### src/rtl/trap_controller.sv
// trap_controller: boot trap plus NUM_SRC maskable trap sources, with fixed
// priority (lowest cause wins) and per-source vectors. Nesting is bounded by
// a MAX_DEPTH-entry return stack that holds the saved PC and cause.
//
// Ports:
//   clk, rst     clock; asynchronous active-high reset
//   first        first-instruction signal, rising edge raises the boot trap
//   trap_req     per-source request, level-sampled, sticky into pending
//   trap_en      per-source arbitration mask (does not block latching)
//   pc_in        PC saved on trap entry
//   rti          return-from-trap request
//   trap_mode    high while depth != 0
//   trap_take    one-cycle pulse on entry; trap_vec/trap_cause valid with it
//   trap_vec     entry vector, held until the next entry
//   trap_cause   cause of the top-of-stack entry (0 = boot, i+1 = source i)
//   ret_valid    one-cycle pulse on return; ret_pc valid with it
//   ret_pc       popped PC
//   depth        current nesting depth
//   overflow     sticky; a winning nested request was blocked by a full stack
module trap_controller #(
  parameter int unsigned       NUM_SRC   = 4,
  parameter int unsigned       ADDR_W    = 8,
  parameter logic [ADDR_W-1:0] VEC_BASE  = 8'h80,
  parameter int unsigned       MAX_DEPTH = 4,
  localparam int unsigned      CW        = $clog2(NUM_SRC + 1),
  localparam int unsigned      DW        = $clog2(MAX_DEPTH + 1)
) (
  input  logic              clk,
  input  logic              rst,
  input  logic              first,
  input  logic [NUM_SRC-1:0] trap_req,
  input  logic [NUM_SRC-1:0] trap_en,
  input  logic [ADDR_W-1:0] pc_in,
  input  logic              rti,
  output logic              trap_mode,
  output logic              trap_take,
  output logic [ADDR_W-1:0] trap_vec,
  output logic [CW-1:0]     trap_cause,
  output logic              ret_valid,
  output logic [ADDR_W-1:0] ret_pc,
  output logic [DW-1:0]     depth,
  output logic              overflow
);

  localparam logic [DW-1:0] MAX_D = DW'(MAX_DEPTH);

  typedef enum logic [1:0] {IDLE, TAKE, ACTIVE, RET} state_t;

  state_t              state, state_nxt;
  logic                first_q;
  logic [NUM_SRC:0]    pending, masked, set_vec, clr_vec;
  logic                win_valid;
  logic [CW-1:0]       win_cause;
  logic                do_take, do_ret, ovf_hit;
  logic [ADDR_W-1:0]   stk_pc    [MAX_DEPTH];
  logic [CW-1:0]       stk_cause [MAX_DEPTH];
  logic [ADDR_W-1:0]   top_pc;
  logic [CW-1:0]       below_cause;

  assign trap_mode = (depth != '0);
  assign set_vec   = {trap_req, first & ~first_q};

  // Lowest set bit of the masked pending vector wins; boot bit is never masked.
  always_comb begin
    masked    = pending & {trap_en, 1'b1};
    win_valid = 1'b0;
    win_cause = '0;
    for (int unsigned i = 0; i <= NUM_SRC; i++) begin
      if (masked[i] && !win_valid) begin
        win_valid = 1'b1;
        win_cause = CW'(i);
      end
    end
  end

  // Top entry (popped on return) and the entry beneath it (new top cause).
  always_comb begin
    top_pc      = '0;
    below_cause = '0;
    for (int unsigned i = 0; i < MAX_DEPTH; i++) begin
      if (i + 1 == 32'(depth)) top_pc = stk_pc[i];
      if (i + 2 == 32'(depth)) below_cause = stk_cause[i];
    end
  end

  // Entry and return actions fire on the edge that enters TAKE/RET, so the
  // pulses and depth change are registered at that edge; TAKE and RET are
  // then single hold cycles during which rti and arbitration are ignored.
  always_comb begin
    state_nxt = state;
    do_take   = 1'b0;
    do_ret    = 1'b0;
    ovf_hit   = 1'b0;
    case (state)
      IDLE: begin
        if (win_valid) begin
          state_nxt = TAKE;
          do_take   = 1'b1;
        end
      end
      TAKE: state_nxt = ACTIVE;
      ACTIVE: begin
        if (rti) begin
          state_nxt = RET;
          do_ret    = 1'b1;
        end else if (win_valid && (win_cause < trap_cause)) begin
          if (depth < MAX_D) begin
            state_nxt = TAKE;
            do_take   = 1'b1;
          end else begin
            ovf_hit = 1'b1;
          end
        end
      end
      RET:     state_nxt = (depth != '0) ? ACTIVE : IDLE;
      default: state_nxt = IDLE;
    endcase
  end

  always_comb begin
    clr_vec = '0;
    if (do_take) clr_vec = (NUM_SRC + 1)'(1) << win_cause;
  end

  always_ff @(posedge clk or posedge rst) begin
    if (rst) state <= IDLE;
    else     state <= state_nxt;
  end

  always_ff @(posedge clk or posedge rst) begin
    if (rst) begin
      first_q    <= 1'b0;
      pending    <= '0;
      depth      <= '0;
      overflow   <= 1'b0;
      trap_take  <= 1'b0;
      trap_vec   <= '0;
      trap_cause <= '0;
      ret_valid  <= 1'b0;
      ret_pc     <= '0;
      for (int unsigned i = 0; i < MAX_DEPTH; i++) begin
        stk_pc[i]    <= '0;
        stk_cause[i] <= '0;
      end
    end else begin
      first_q   <= first;
      trap_take <= do_take;
      ret_valid <= do_ret;
      // Set wins over clear for the same bit.
      pending   <= (pending & ~clr_vec) | set_vec;
      if (ovf_hit) overflow <= 1'b1;
      if (do_take) begin
        for (int unsigned i = 0; i < MAX_DEPTH; i++) begin
          if (i == 32'(depth)) begin
            stk_pc[i]    <= pc_in;
            stk_cause[i] <= win_cause;
          end
        end
        depth      <= depth + DW'(1);
        trap_vec   <= VEC_BASE + (ADDR_W'(win_cause) << 2);
        trap_cause <= win_cause;
      end
      if (do_ret) begin
        depth      <= depth - DW'(1);
        ret_pc     <= top_pc;
        trap_cause <= below_cause;
      end
    end
  end

endmodule
### config.mk
export PLATFORM = ihp-sg13g2
export DESIGN_NAME = trap_controller
export DESIGN_NICKNAME = d
export VERILOG_FILES = /design/src/rtl/trap_controller.sv
export SDC_FILE = /design/constraint.sdc
export NUM_CORES = 1
export LEC_CHECK = 0
export BUFFER_PORTS_ARGS = -buffer_cell sg13g2_buf_2
export CAP_MARGIN = 10
export CORE_MARGIN = 20
export CORE_UTILIZATION = 57
export DETAILED_ROUTE_END_ITERATION = 6
export PLACE_DENSITY = 0.81
export SLEW_MARGIN = 25
export SYNTH_ARGS = -nofsm -noshare
export SYNTH_HDL_FRONTEND = slang
export SYNTH_SLANG_ARGS = --single-unit
### constraint.sdc
create_clock -name clk -period 2.1 [get_ports clk]
set_input_delay 0.525 -clock clk [delete_from_list [all_inputs] [get_ports clk]]
set_output_delay 0.525 -clock clk [all_outputs]
set_load 0.01 [all_outputs]
# Word-level counts from Yosys, hierarchy flattened
# Index checks and enable logic that the tools add are counted.
# op_classes
n_addsub	3
magnitude_cmp	2
eq_ne	11
shifts	1
muxes	39
bitwise_logic	6
reduce_logical	18
# ops
cell	count
$mux 3	11
$mux 8	4
$mux 1	16
$and 5x5->5	2
$mux 2	5
$add 8x5->8 const A	1
$pmux 2 s4	1
$reduce_and 2->1	4
$eq 2x3->1 const A	2
$eq 3x3->1 const A	2
$ne 3x3->1 const B	2
$logic_and 1x1->1	5
$mux 5	1
$not 5->5	1
$or 5x5->5	1
$shl 1x3->5 const A	1
$eq 2x2->1 const B	2
$logic_not 1->1	4
$add 3x1->3 const B	1
$eq 1x3->1 const A	1
$logic_not 3->1	1
$lt 3x3->1	1
$lt 3x3->1 const B	1
$reduce_and 3->1	1
9 further kinds	9
# word_totals
regBits	77
in_bits	20
output_inout_bits	26
wordCells	98

# Logic depth before layout (Yosys ltp)
# Gate-level depths: netlist of run 1.
# logic_depth
depth_word	23
depth_mapped	9
mapped_depth_nobuf	6

# Worst setup path before layout of run 1
# Ideal clock, no wire load.
# synth_timing
path_type	input to register
startpoint	input trap_en[2]
endpoint	register stk_cause[1] in the netlist's numbering
setup_time_ns	0.122
arrival_ns	1.552
path_slack_ns	0.426
path_stages	8
path_buffers	2
path_cell_list	a22oi_1 > or3_1 > nand3_1 > a21o_1 > buf_2 > a21oi_1 > buf_8 > mux2_1
# synth_between
elab_chain_cells	12
elab_cells_between_ends	15
classes_between	order compare: 1; mux: 8; bitwise: 1; reduce/logical: 5
# synth_lines
item	line_no	source
from (decl)	32	input logic [NUM_SRC-1:0] trap_en,
$and 5x5->5 *	65	masked = pending & {trap_en, 1'b1};
$logic_and 1x1->1 *	69	if (masked[i] && !win_valid) begin
$mux 1	69	
$logic_not 1->1	69	
$logic_and 1x1->1	69	
$mux 3	69	
$lt 3x3->1	106	end else if (win_valid && (win_cause < trap_cause)) begin
$logic_and 1x1->1	106	
$mux 1	106	
$mux 1	103	if (rti) begin
$pmux 1 s2	94	case (state)
$reduce_and 2->1 (no line)	--	
to (signal, indexed assignment)	156	stk_cause[i] <= win_cause;
to (decl)	56	logic [CW-1:0] stk_cause [MAX_DEPTH];
# Mark *: on every way between the ends. The rest lies on a longest branch, timed or not.
# A chain may end at the register's enable or synchronous reset.

# Worst setup path after layout of run 1
# layout_timing
startpoint	input trap_en[2]
endpoint	register stk_pc[2] in the netlist's numbering
# layout_between
elab_chain_cells	12
elab_cells_between_ends	15
classes_between	order compare: 1; mux: 8; bitwise: 1; reduce/logical: 5
# layout_lines
item	line_no	source
$and 5x5->5 *	65	
$logic_and 1x1->1 *	69	
$mux 1	69	
$logic_not 1->1	69	
$logic_and 1x1->1	69	
$mux 3	69	
$lt 3x3->1	106	
$logic_and 1x1->1	106	
$mux 1	106	
$mux 1	103	
$pmux 1 s2 *	94	
$reduce_and 2->1 (no line) *	--	
to (signal, indexed assignment)	155	stk_pc[i] <= pc_in;
to (decl)	55	logic [ADDR_W-1:0] stk_pc [MAX_DEPTH];
# Marked as above.

==> results of run 1 <==
## kinds of logic (layout without fill, tap and decap cells)
group                     Yosys count  in the layout  share of synthesized area
muxes                              56             56                      0.164
xor gates and xnor gates            2              2                    0.00469
DFF                                73             73                      0.577
other                               1              4                    0.00117
AOI/OAI and AO/OA                  65             65                      0.107
and+or+nand+nor                    76             76                      0.104
buffers and inverters              33            112                     0.0413
## worst reg2reg max path, delay by kind of cell, from the launching register on
| kind | cells | stage delay (ns) |
|---|---|---|
| flops | 1 | 0.20 |
| mux | 1 | 0.18 |
| simple gates | 2 | 0.30 |
| buf+inv | 1 | 0.21 |
| compound gates | 3 | 0.62 |
## metrics by stage
step	cell area, µm²	power [mW]
global route	7080	5.05
detailed placement	6650	3.89
global placement	6650	3.84
CTS	7080	4.85
floorplan	6220	3.51
finish	7080	4.83
## state kept, by name, indices dropped and copies added, names as in the netlist
register	count
ret_pc	8
ret_valid	1
first_q	1
trap_vec	4
stk_pc	32
trap_take	1
depth	3
state	2
stk_cause	12
trap_cause	3
pending	5
overflow	1
## path summary, 6_finish.rpt
check / start / to / slack, ns / depth (start not counted)
min reg2reg: first_q$_DFF_PP0_ / pending[0]$_DFF_PP0_ / 0.27 / 1
max in group asynchronous: rst / pending[4]$_DFF_PP0_ / 1.06 / 4
max reg2reg: pending[2]$_DFF_PP0_ / stk_pc[2]$_DFFE_PP0P_ / 0.48 / 7
min in group asynchronous: rst / stk_cause[8]$_DFFE_PP0P_ / 0.49 / 2
max: trap_en[2] / stk_pc[2]$_DFFE_PP0P_ / 0.42 / 8
min: first_q$_DFF_PP0_ / pending[0]$_DFF_PP0_ / 0.27 / 1
## cells in the mapped netlist (3+ instances only)
master / number
a21o_1: 7
a21oi_1: 15
a221oi_1: 3
a22oi_1: 16
and2_1: 10
buf_1: 13
buf_4: 3
dfrbpq_1: 73
inv_1: 14
mux2_1: 56
nand2_1: 16
nand2b_1: 4
nand3_1: 10
nor2_1: 19
nor2b_1: 4
nor3_1: 4
o21ai_1: 23
## cells in the final DEF, fill, tap and decap left out, drive strengths merged
cell type  synthesis  final
nand2b             4      4
a21oi             16     16
nor2b              4      4
dfrbpq            73     73
a221oi             3      3
nand2             16     16
xnor2              2      2
nor4               1      1
nand3b             1      1
and2              10     10
buf               19     91
nor3               4      4
mux2              56     56
o21ai             23     23
nor2              19     19
nand3             10     10
and3               2      2
or3                1      1
tielo              1      4
a22oi             16     16
inv               14     21
a21o               7      7
or2                2      2
nand4              2      2
## power groups by stage
stage	combinational, mW	clock [mW]	sequential, mW
after CTS	1.11	0.966	2.78
after floorplan	0.750	0	2.76
after global placement	1.06	0	2.78
final	1.10	0.949	2.77
after detailed placement	1.10	0	2.79
after global routing	1.21	1.02	2.82
## layout make-up
type	instances	area (µm²)
fillers	443	3110
repair buffers	74	613
inverters	14	76.2
clock buffers	17	392
flip-flops and latches	73	3580
clock inverters	7	38.1
tie cells	4	29.0
multi-input cells	199	2360
## metal layers
layer	track usage	vias up	wire length (µm)
Metal1	-	1289	-
Metal2	0.187	1160	5780
Metal3	0.115	51	4770
Metal4	0	0	259
Metal5	0	-	0
==> reports/qor.yml, run 1 <==
outcome:
  status: "finished with violations"
  failed_checks: "max-fanout violations"
pwr:
  internal_power_mw: 3.70
  peakVddDrop_mv: 6.91
  p_sw_mw: 1.13
  combinationalPowerShare: 0.229
  power_frac_clock: 0.197
  p_sw_frac: 0.234
  leakagePower_nw: 245
  powerDensity_nw_per_um2: 682
  p_seq_frac: 0.575
floorplan:
  die_h_um: 144
  core_um2: 10200
  chipWidth_um: 144
  initial_core_util: 0.608
  io_pins: 46
  dieArea_um2: 20800
  tapCellCount: 0
  num_rows: 26
clock_tree:
  cts_tree: "built"
  postCtsSetupBuffers: 0
  cts.sinks: 73
  root_buffer: "buf_4"
  clk_path_buf_depth: 2
  cts.clk_slew.worst_paths_ns: 0.03
  cts_resized: 0
  hold_buffers: 0
  h-tree-depth: 4
  clock_latency_ns: 0.33
  cts_made_buffers: 17
layout:
  layout.cells.non_filler: 388
  antennaDiodeCount: 0
  nets: 403
  drive_gt1_frac: 0.155
  fin_util: 0.695
  areaGrowthSynthToFinish_pct: 14.3
logic_synthesis:
  synth-seq-cells: 73
  synth_top_cell_area_share: 0.577
  ys_seq_area_frac: 0.577
  syn-cell-area_um2: 6200
  avgSynthCellArea_um2: 20.2
  synth.largest_area_cell: "dfrbpq_1"
  syn-instance-count: 306
  synth-main-ff-cell: "dfrbpq_1"
  synth_area_leaders: "dfrbpq_1 (58%), mux2_1 (16%), o21ai_1 (3.4%)"
  yosysWarnings: 1
  ys_types: 28
timing:
  worst_slack_ns: 0.422
  whs_ns: 0.266
  setup_violations: 0
  skew_ns: 0.00259
  period_share: 0.799
  grt_setup_unrepaired: "false"
  worstMarginPinSlew_ns: 0.381
  slew_violations: 0
  relSlewSlack: 0.848
  hold_violations: 0
  fin_setup_tns_ns: 0
  max_freq_mhz: 596
  drv_fanout: 1
  min_period_ns: 1.68
setup_path:
  worstPathMaxFanout: 8
  endpoint_kind: "register"
  worstPathArrival_ns: 1.89
  cp_slowest_cell: "a21o_1"
  critPathRequiredTime_ns: 2.31
  path_class: "input pin to register"
  path_cells: "buf_2, a22oi_1, or3_1, nand3_1, a21o_1, a21oi_1, buf_2, mux2_1"
  cpPeakStageDelay_ns: 0.22
  start_kind: "input pin"
  crit_path_frequent_cell: "buf_2"
  crit_buf_inv: 2
  crit_family: "compound AO/OA/AOI/OAI gates"
global_route:
  grt_max_degree: 17
  grt_pass1_wl_mm: 17.2
  gr-usage-all-layers: 0.0734
  overflow: 0
  grt_pass1_vias: 2627
  antenna_found_initial: 0
route:
  vias: 2500
  wl_mm: 10.8
  wl_per_cell_um: 27.9
  postRouteAntennaNets: 0
  initialDrtViolationCount: 160
  via_per_inst: 6.44
  dr.pass1.iters: 4
  drc_errors: 0
place:
  io_buffers: 41
  dp_cells: 364
  preCtsSetupSlack_ns: 0.0833
  gp_congestion: 0.510
  dp_hpwl_mm: 8.20
worst_hold_path:
  min_path_type: "register to register"
job:
  max_cap_violations: 0
Note: power is estimated with default switching activity, not from simulation.
==> run 2, diff against run 1 <==
--- a/config.mk
+++ b/config.mk
@@ -8,9 +8,9 @@
 export BUFFER_PORTS_ARGS = -buffer_cell sg13g2_buf_2
 export CAP_MARGIN = 10
 export CORE_MARGIN = 20
-export CORE_UTILIZATION = 57
+export CORE_UTILIZATION = 52
 export DETAILED_ROUTE_END_ITERATION = 6
-export PLACE_DENSITY = 0.81
+export PLACE_DENSITY = 0.78
 export SLEW_MARGIN = 25
 export SYNTH_ARGS = -nofsm -noshare
 export SYNTH_HDL_FRONTEND = slang
==> constraint.sdc (replaced) <==
create_clock -name clk -period 1.4 [get_ports clk]
set_input_delay 0.35 -clock clk [delete_from_list [all_inputs] [get_ports clk]]
set_output_delay 0.35 -clock clk [all_outputs]
set_load 0.01 [all_outputs]
==> reports/qor.yml, run 2 (same netlist as run 1, synthesis figures left out) <==
route:
  metal3WireLength_mm: 4.97  # +4.3%
  postRouteAntennaNets: 0  # unchanged
  wl_metal2_mm: 6.21  # +7.5%
  via_per_inst: 6.30  # -2.3%
  metal4WireLength_um: 243  # -6.2%
  vias: 2676  # +7.0%
  dr.pass1.iters: 4  # unchanged
  wl_mm: 11.4  # +5.8%
  drc_errors: 0  # unchanged
  initialDrtViolationCount: 173  # +8.1%
  wl_per_cell_um: 26.9  # -3.5%
clock_tree:
  clk_path_buf_depth: 2  # unchanged
  clock_latency_ns: 0.33  # about the same
  cts.clk_slew.worst_paths_ns: 0.03  # about the same
  hold_buffers: 0  # unchanged
  h-tree-depth: 4  # unchanged
  cts_tree: "built"
  cts.sinks: 73  # unchanged
  cts_made_buffers: 17  # unchanged
  root_buffer: "buf_4"
timing:
  slew_violations: 0  # unchanged
  drv_fanout: 1  # unchanged
  hold_violations: 0  # unchanged
  grt_setup_unrepaired: "true"
  max_freq_mhz: 724
  worstMarginPinSlew_ns: 0.334  # -0.0468 ns
  min_period_ns: 1.38
  worst_slack_ns: 0.0179  # -0.404 ns
  skew_ns: 0.00372  # +0.00113 ns
  period_share: 0.987
  relSlewSlack: 0.867  # +0.0187
  setup_violations: 0  # unchanged
place:
  preCtsSetupSlack_ns: -0.193  # -0.277 ns
  dp_hpwl_mm: 8.68  # +5.9%
  gp_congestion: 0.488  # -4.4%
  io_buffers: 41  # unchanged
  dp_cells: 397  # +9.1%
floorplan:
  tapCellCount: 0  # unchanged
  dieArea_um2: 22200  # +6.9%
  io_pins: 46  # unchanged
  die_h_um: 149  # +3.4%
  chipWidth_um: 149  # +3.4%
  num_rows: 28  # +7.7%
  initial_core_util: 0.537  # -0.0708
  core_um2: 11500  # +13%
layout:
  reg_top3: "stk_pc (32), stk_cause (12), ret_pc (8)"
  mostFrequentLayoutCells: "dfrbpq_1 (71), mux2_1 (56), buf_1 (53)"
  largest_reg_flops: 32  # unchanged
  top_register: "stk_pc"
  final_common_cell: "dfrbpq_1"
  antennaDiodeCount: 0  # unchanged
  nets: 440  # +9.2%
  multiInputGateArea_um2: 2370  # +0.69%
  fin_util: 0.648  # -0.0471
  nFillCells: 560  # +26%
  drive_gt1_frac: 0.193  # +0.0383
  layout.cells.non_filler: 425  # +9.5%
  seq_area_um2: 3580  # +0.10%
  areaGrowthSynthToFinish_pct: 20.6
global_route:
  overflow: 0  # unchanged
  gr-usage-all-layers: 0.0731  # -0.000304
  grt_max_degree: 17  # unchanged
  antenna_found_initial: 0  # unchanged
  grt_pass1_vias: 2762  # +5.1%
  grt_pass1_wl_mm: 18.1  # +4.9%
setup_path:
  worstPathArrival_ns: 1.60  # -0.29 ns
  crit_cells: 7  # -1
  reg2reg_slack_ns: 0.02  # -0.46 ns
  cp_slowest_cell: "dfrbpq_2"
  timing.rr.end: "stk_pc[13]$_DFFE_PP0P_"
  critPathRequiredTime_ns: 1.61  # -0.70 ns
  crit_buf_inv: 2  # unchanged
  path_class: "register to register"
  crit_family: "compound AO/OA/AOI/OAI gates"
  critPathLaunch: "pending[3]$_DFF_PP0_"
  endpoint_kind: "register"
  worstPathMaxFanout: 5  # -3
  reg2reg_from: "pending[3]$_DFF_PP0_"
  start_kind: "register"
  cp-endpoint: "stk_pc[13]$_DFFE_PP0P_"
  reg2reg_depth: 7  # unchanged
  path_cells: "a22oi_1, buf_1, nand3_1, and2_1, o21ai_1, buf_4, mux2_1"
  cpPeakStageDelay_ns: 0.19  # -0.03 ns
pwr:
  powerDensity_nw_per_um2: 988  # +45%
  finalPower_mw: 7.38  # +53%
  peakVddDrop_mv: 9.83  # +42%
  leakagePower_nw: 303  # +24%
outcome:
  failed_checks: "max-fanout violations"
  status: "finished with violations"
job:
  max_cap_violations: 0  # unchanged
worst_hold_path:
  min_path_type: "input pin to register"
run 2: cell count changes in the layout (fill, tap and decap cells not counted):
cell      delta
inv_2        +1
dfrbpq_1     -2
a21oi_1      -1
nand2_2      +1
nor3_1       -1
dfrbpq_2     +2
buf_1       +21
a21oi_2      +1
buf_4        +5
nor3_2       +1
nand2_1      -1
buf_2        +8
inv_1        -1
buf_8        +3
run 2: worst min path at each step:
| stage | startpoint | end | slack (ns) | cells past startpoint |
|---|---|---|---|---|
| 6_report | first | first_q$_DFF_PP0_ | 0.11 | 1 |
| 5_1_grt | first | first_q$_DFF_PP0_ | 0.08 | 1 |
| 4_1_cts | first | first_q$_DFF_PP0_ | 0.10 | 1 |
| 3_5_place_dp | first_q$_DFF_PP0_ | pending[0]$_DFF_PP0_ | 0.27 | 1 |
| 3_3_place_gp | first_q$_DFF_PP0_ | pending[0]$_DFF_PP0_ | 0.26 | 1 |
| 2_1_floorplan | first_q$_DFF_PP0_ | pending[0]$_DFF_PP0_ | 0.24 | 1 |
run 2: report_power, final:
group | internal, mW | switching [mW]
clock | 0.875 | 0.554
combinational | 0.899 | 0.890
sequential | 3.87 | 0.295
total | 5.64 | 1.74
run 2: cell type report:
| cell class | count | area share |
|---|---|---|
| Tie cell | 4 | 0.00389 |
| Sequential cell | 73 | 0.479 |
| Inverter | 14 | 0.0104 |
| Timing Repair Buffer | 111 | 0.131 |
| Multi-Input combinational cell | 199 | 0.318 |
| Clock buffer | 17 | 0.0525 |
| Clock inverter | 7 | 0.00510 |
run 2: layer usage:
layer | share of wire | track usage | vias to the layer above
Metal3 | 0.43 | 0.113 | 59
Metal5 | 0 | 0 | -
Metal2 | 0.54 | 0.189 | 1246
Metal4 | 0.021 | 0 | 0
Metal1 | - | - | 1371
run 2: repair_timing:
action,in CTS,in global routing
setup buffers,0,4
setup endpoints to repair,0,57
gates resized for setup,0,9
run 2: per-stage QoR:
stage	setup TNS (ns)	hold WS, ns	area (µm²)
after CTS	0	0.103	7400
final	0	0.110	7470
after detailed placement	-8.24	0.265	6970
after global routing	-2.57	0.0821	7470
after global placement	-5.42	0.255	6970
after floorplan	-0.825	0.244	6230
run 2: worst register-to-register path, stage by stage (launching register included):
cell and delay (ns):
dfrbpq_2 0.19, a22oi_1 0.17, buf_1 0.13, nand3_1 0.11, and2_1 0.16, o21ai_1 0.17
buf_4 0.17, mux2_1 0.17
==> run 3, diff against run 2 <==
--- a/config.mk
+++ b/config.mk
@@ -7,7 +7,8 @@
 export LEC_CHECK = 0
 export BUFFER_PORTS_ARGS = -buffer_cell sg13g2_buf_2
 export CAP_MARGIN = 10
-export CORE_MARGIN = 20
+export CORE_ASPECT_RATIO = 1.2
+export CORE_MARGIN = 30
 export CORE_UTILIZATION = 52
 export DETAILED_ROUTE_END_ITERATION = 6
 export PLACE_DENSITY = 0.78
==> reports/qor.yml, run 3 (same netlist as run 1, synthesis figures left out) <==
setup_path:
  path_class: "register to register"
  endpoint_kind: "register"
  crit_family: "compound AO/OA/AOI/OAI gates"
  critPathRequiredTime_ns: 1.61  # about the same
  worstPathArrival_ns: 1.60  # about the same
  cp_slowest_cell: "dfrbpq_2"
  start_kind: "register"
  path_cells: "a22oi_1, buf_2, nand4_1, nand3_1, a21oi_2, o21ai_1, buf_4, mux2_1"
  cpPeakStageDelay_ns: 0.19  # about the same
  crit_buf_inv: 2  # unchanged
  worstPathMaxFanout: 8  # +3
clock_tree:
  root_buffer: "buf_4"
  cts_made_buffers: 17  # unchanged
  h-tree-depth: 4  # unchanged
  clk_path_buf_depth: 2  # unchanged
  cts.sinks: 73  # unchanged
  cts_tree: "built"
  clock_latency_ns: 0.33  # about the same
  cts.clk_slew.worst_paths_ns: 0.03  # about the same
global_route:
  grt_max_degree: 17  # unchanged
  gr-usage-all-layers: 0.0591  # -0.0140
  antenna_found_initial: 0  # unchanged
  overflow: 0  # unchanged
  grt_pass1_wl_mm: 18.7  # +3.9%
  grt_pass1_vias: 2762  # unchanged
timing:
  min_period_ns: 1.39  # +0.00304 ns
  slew_violations: 0  # unchanged
  hold_violations: 0  # unchanged
  setup_violations: 0  # unchanged
  relSlewSlack: 0.900  # +0.0330
  drv_fanout: 1  # unchanged
  max_freq_mhz: 722  # -0.22%
  grt_setup_unrepaired: "true"
  period_share: 0.989  # +0.00217
  whs_ns: 0.112  # +0.00208 ns
  worstMarginPinSlew_ns: 0.251  # -0.0828 ns
  skew_ns: 0.00295  # -0.000771 ns
place:
  io_buffers: 41  # unchanged
  dp_hpwl_mm: 9.17  # +5.6%
  gp_congestion: 0.510  # +4.5%
  dp_cells: 394  # -0.76%
layout:
  seq_area_um2: 3580  # unchanged
  mostFrequentLayoutCells: "dfrbpq_1 (71), mux2_1 (56), buf_2 (53)"
  layout.cells.non_filler: 422  # -0.71%
  final_common_cell: "dfrbpq_1"
  multiInputGateArea_um2: 2380  # +0.23%
  nets: 437  # -0.68%
  antennaDiodeCount: 0  # unchanged
  drive_gt1_frac: 0.199  # +0.00611
  largest_reg_flops: 32  # unchanged
  reg_top3: "stk_pc (32), stk_cause (12), ret_pc (8)"
  top_register: "stk_pc"
  areaGrowthSynthToFinish_pct: 20.3
  nFillCells: 544  # -2.9%
floorplan:
  chipWidth_um: 160  # +7.0%
  dieArea_um2: 28700  # +29%
  io_pins: 46  # unchanged
  tapCellCount: 0  # unchanged
  num_rows: 31  # +11%
  initial_core_util: 0.532  # -0.00511
  die_h_um: 180  # +20%
  core_um2: 11600  # +0.96%
route:
  dr.pass1.iters: 4  # unchanged
  initialDrtViolationCount: 182  # +5.2%
  metal3WireLength_mm: 4.96  # -0.18%
  via_per_inst: 6.37  # +1.2%
  metal4WireLength_um: 756  # +210%
  wl_mm: 12.0  # +5.2%
  wl_metal2_mm: 6.31  # +1.5%
  drc_errors: 0  # unchanged
  postRouteAntennaNets: 0  # unchanged
  vias: 2688  # +0.45%
  wl_per_cell_um: 28.5  # +6.0%
job:
  max_cap_violations: 0  # unchanged
pwr:
  peakVddDrop_mv: 7.68  # -22%
  powerDensity_nw_per_um2: 988  # about the same
  finalPower_mw: 7.37  # -0.19%
  leakagePower_nw: 315  # +4.0%
outcome:
  failed_checks: "max-fanout violations"
  status: "finished with violations"
worst_hold_path:
  min_path_type: "input pin to register"
run 3: cell types whose count changed in the layout (fill, tap and decap cells not counted):
cell | before | now
buf_1 | 53 | 49
buf_2 | 50 | 53
buf_4 | 6 | 3
a21oi_1 | 14 | 13
a21oi_2 | 2 | 3
buf_8 | 19 | 20
run 3: worst paths after layout:
check | depth (start not counted) | start | slack, ns | to
worst min-delay path | 1 | first | 0.11 | first_q$_DFF_PP0_
worst max register to register | 8 | pending[3]$_DFF_PP0_ | 0.01 | stk_pc[29]$_DFFE_PP0P_
worst max-delay path | 8 | pending[3]$_DFF_PP0_ | 0.01 | stk_pc[29]$_DFFE_PP0P_
worst min register to register | 1 | first_q$_DFF_PP0_ | 0.26 | pending[0]$_DFF_PP0_
max in group asynchronous | 4 | rst | 0.74 | stk_pc[16]$_DFFE_PP0P_
min in group asynchronous | 2 | rst | 0.30 | stk_cause[8]$_DFFE_PP0P_
run 3: worst register-to-register path, stage delays in order (launching register included):
cell and delay, ns:
dfrbpq_2 0.19, a22oi_1 0.13, buf_2 0.13, nand4_1 0.09
nand3_1 0.10, a21oi_2 0.10, o21ai_1 0.17, buf_4 0.18
mux2_1 0.18
run 3: timing repair:
action / CTS / global route
setup buffers: 0 / 7
hold buffers: 0 / 0
setup endpoints to repair: 0 / 53
resized for setup: 0 / 9
run 3: per-stage QoR:
stage               cell area, µm²  setup TNS, ns  worst slack, ns   util
floorplan                     6230         -0.825          -0.0329      -
global placement              6960          -4.03           -0.102  0.598
detailed placement            6960          -6.75           -0.189  0.598
CTS                           7390              0           0.0257  0.635
global route                  7460          -3.11           -0.126  0.640
finish                        7460              0           0.0149  0.640
run 3: routing by layer:
metal	share of wire	track usage
Metal5	0	0
Metal3	0.41	0.0867
Metal2	0.52	0.157
Metal4	0.063	0.00225
run 3: final cells by class:
class                   count  area share
multi-input cells         199       0.319
clock buffers              17      0.0526
inverters                  14      0.0105
tie cells                   4     0.00389
flip-flops and latches     73       0.480
clock inverters             7     0.00511
repair buffers            108       0.129
run 3: power by group:
part / switching, mW / internal, mW / total (mW)
clock network: 0.538 / 0.875 / 1.41
registers: 0.311 / 3.87 / 4.18
logic: 0.885 / 0.890 / 1.77
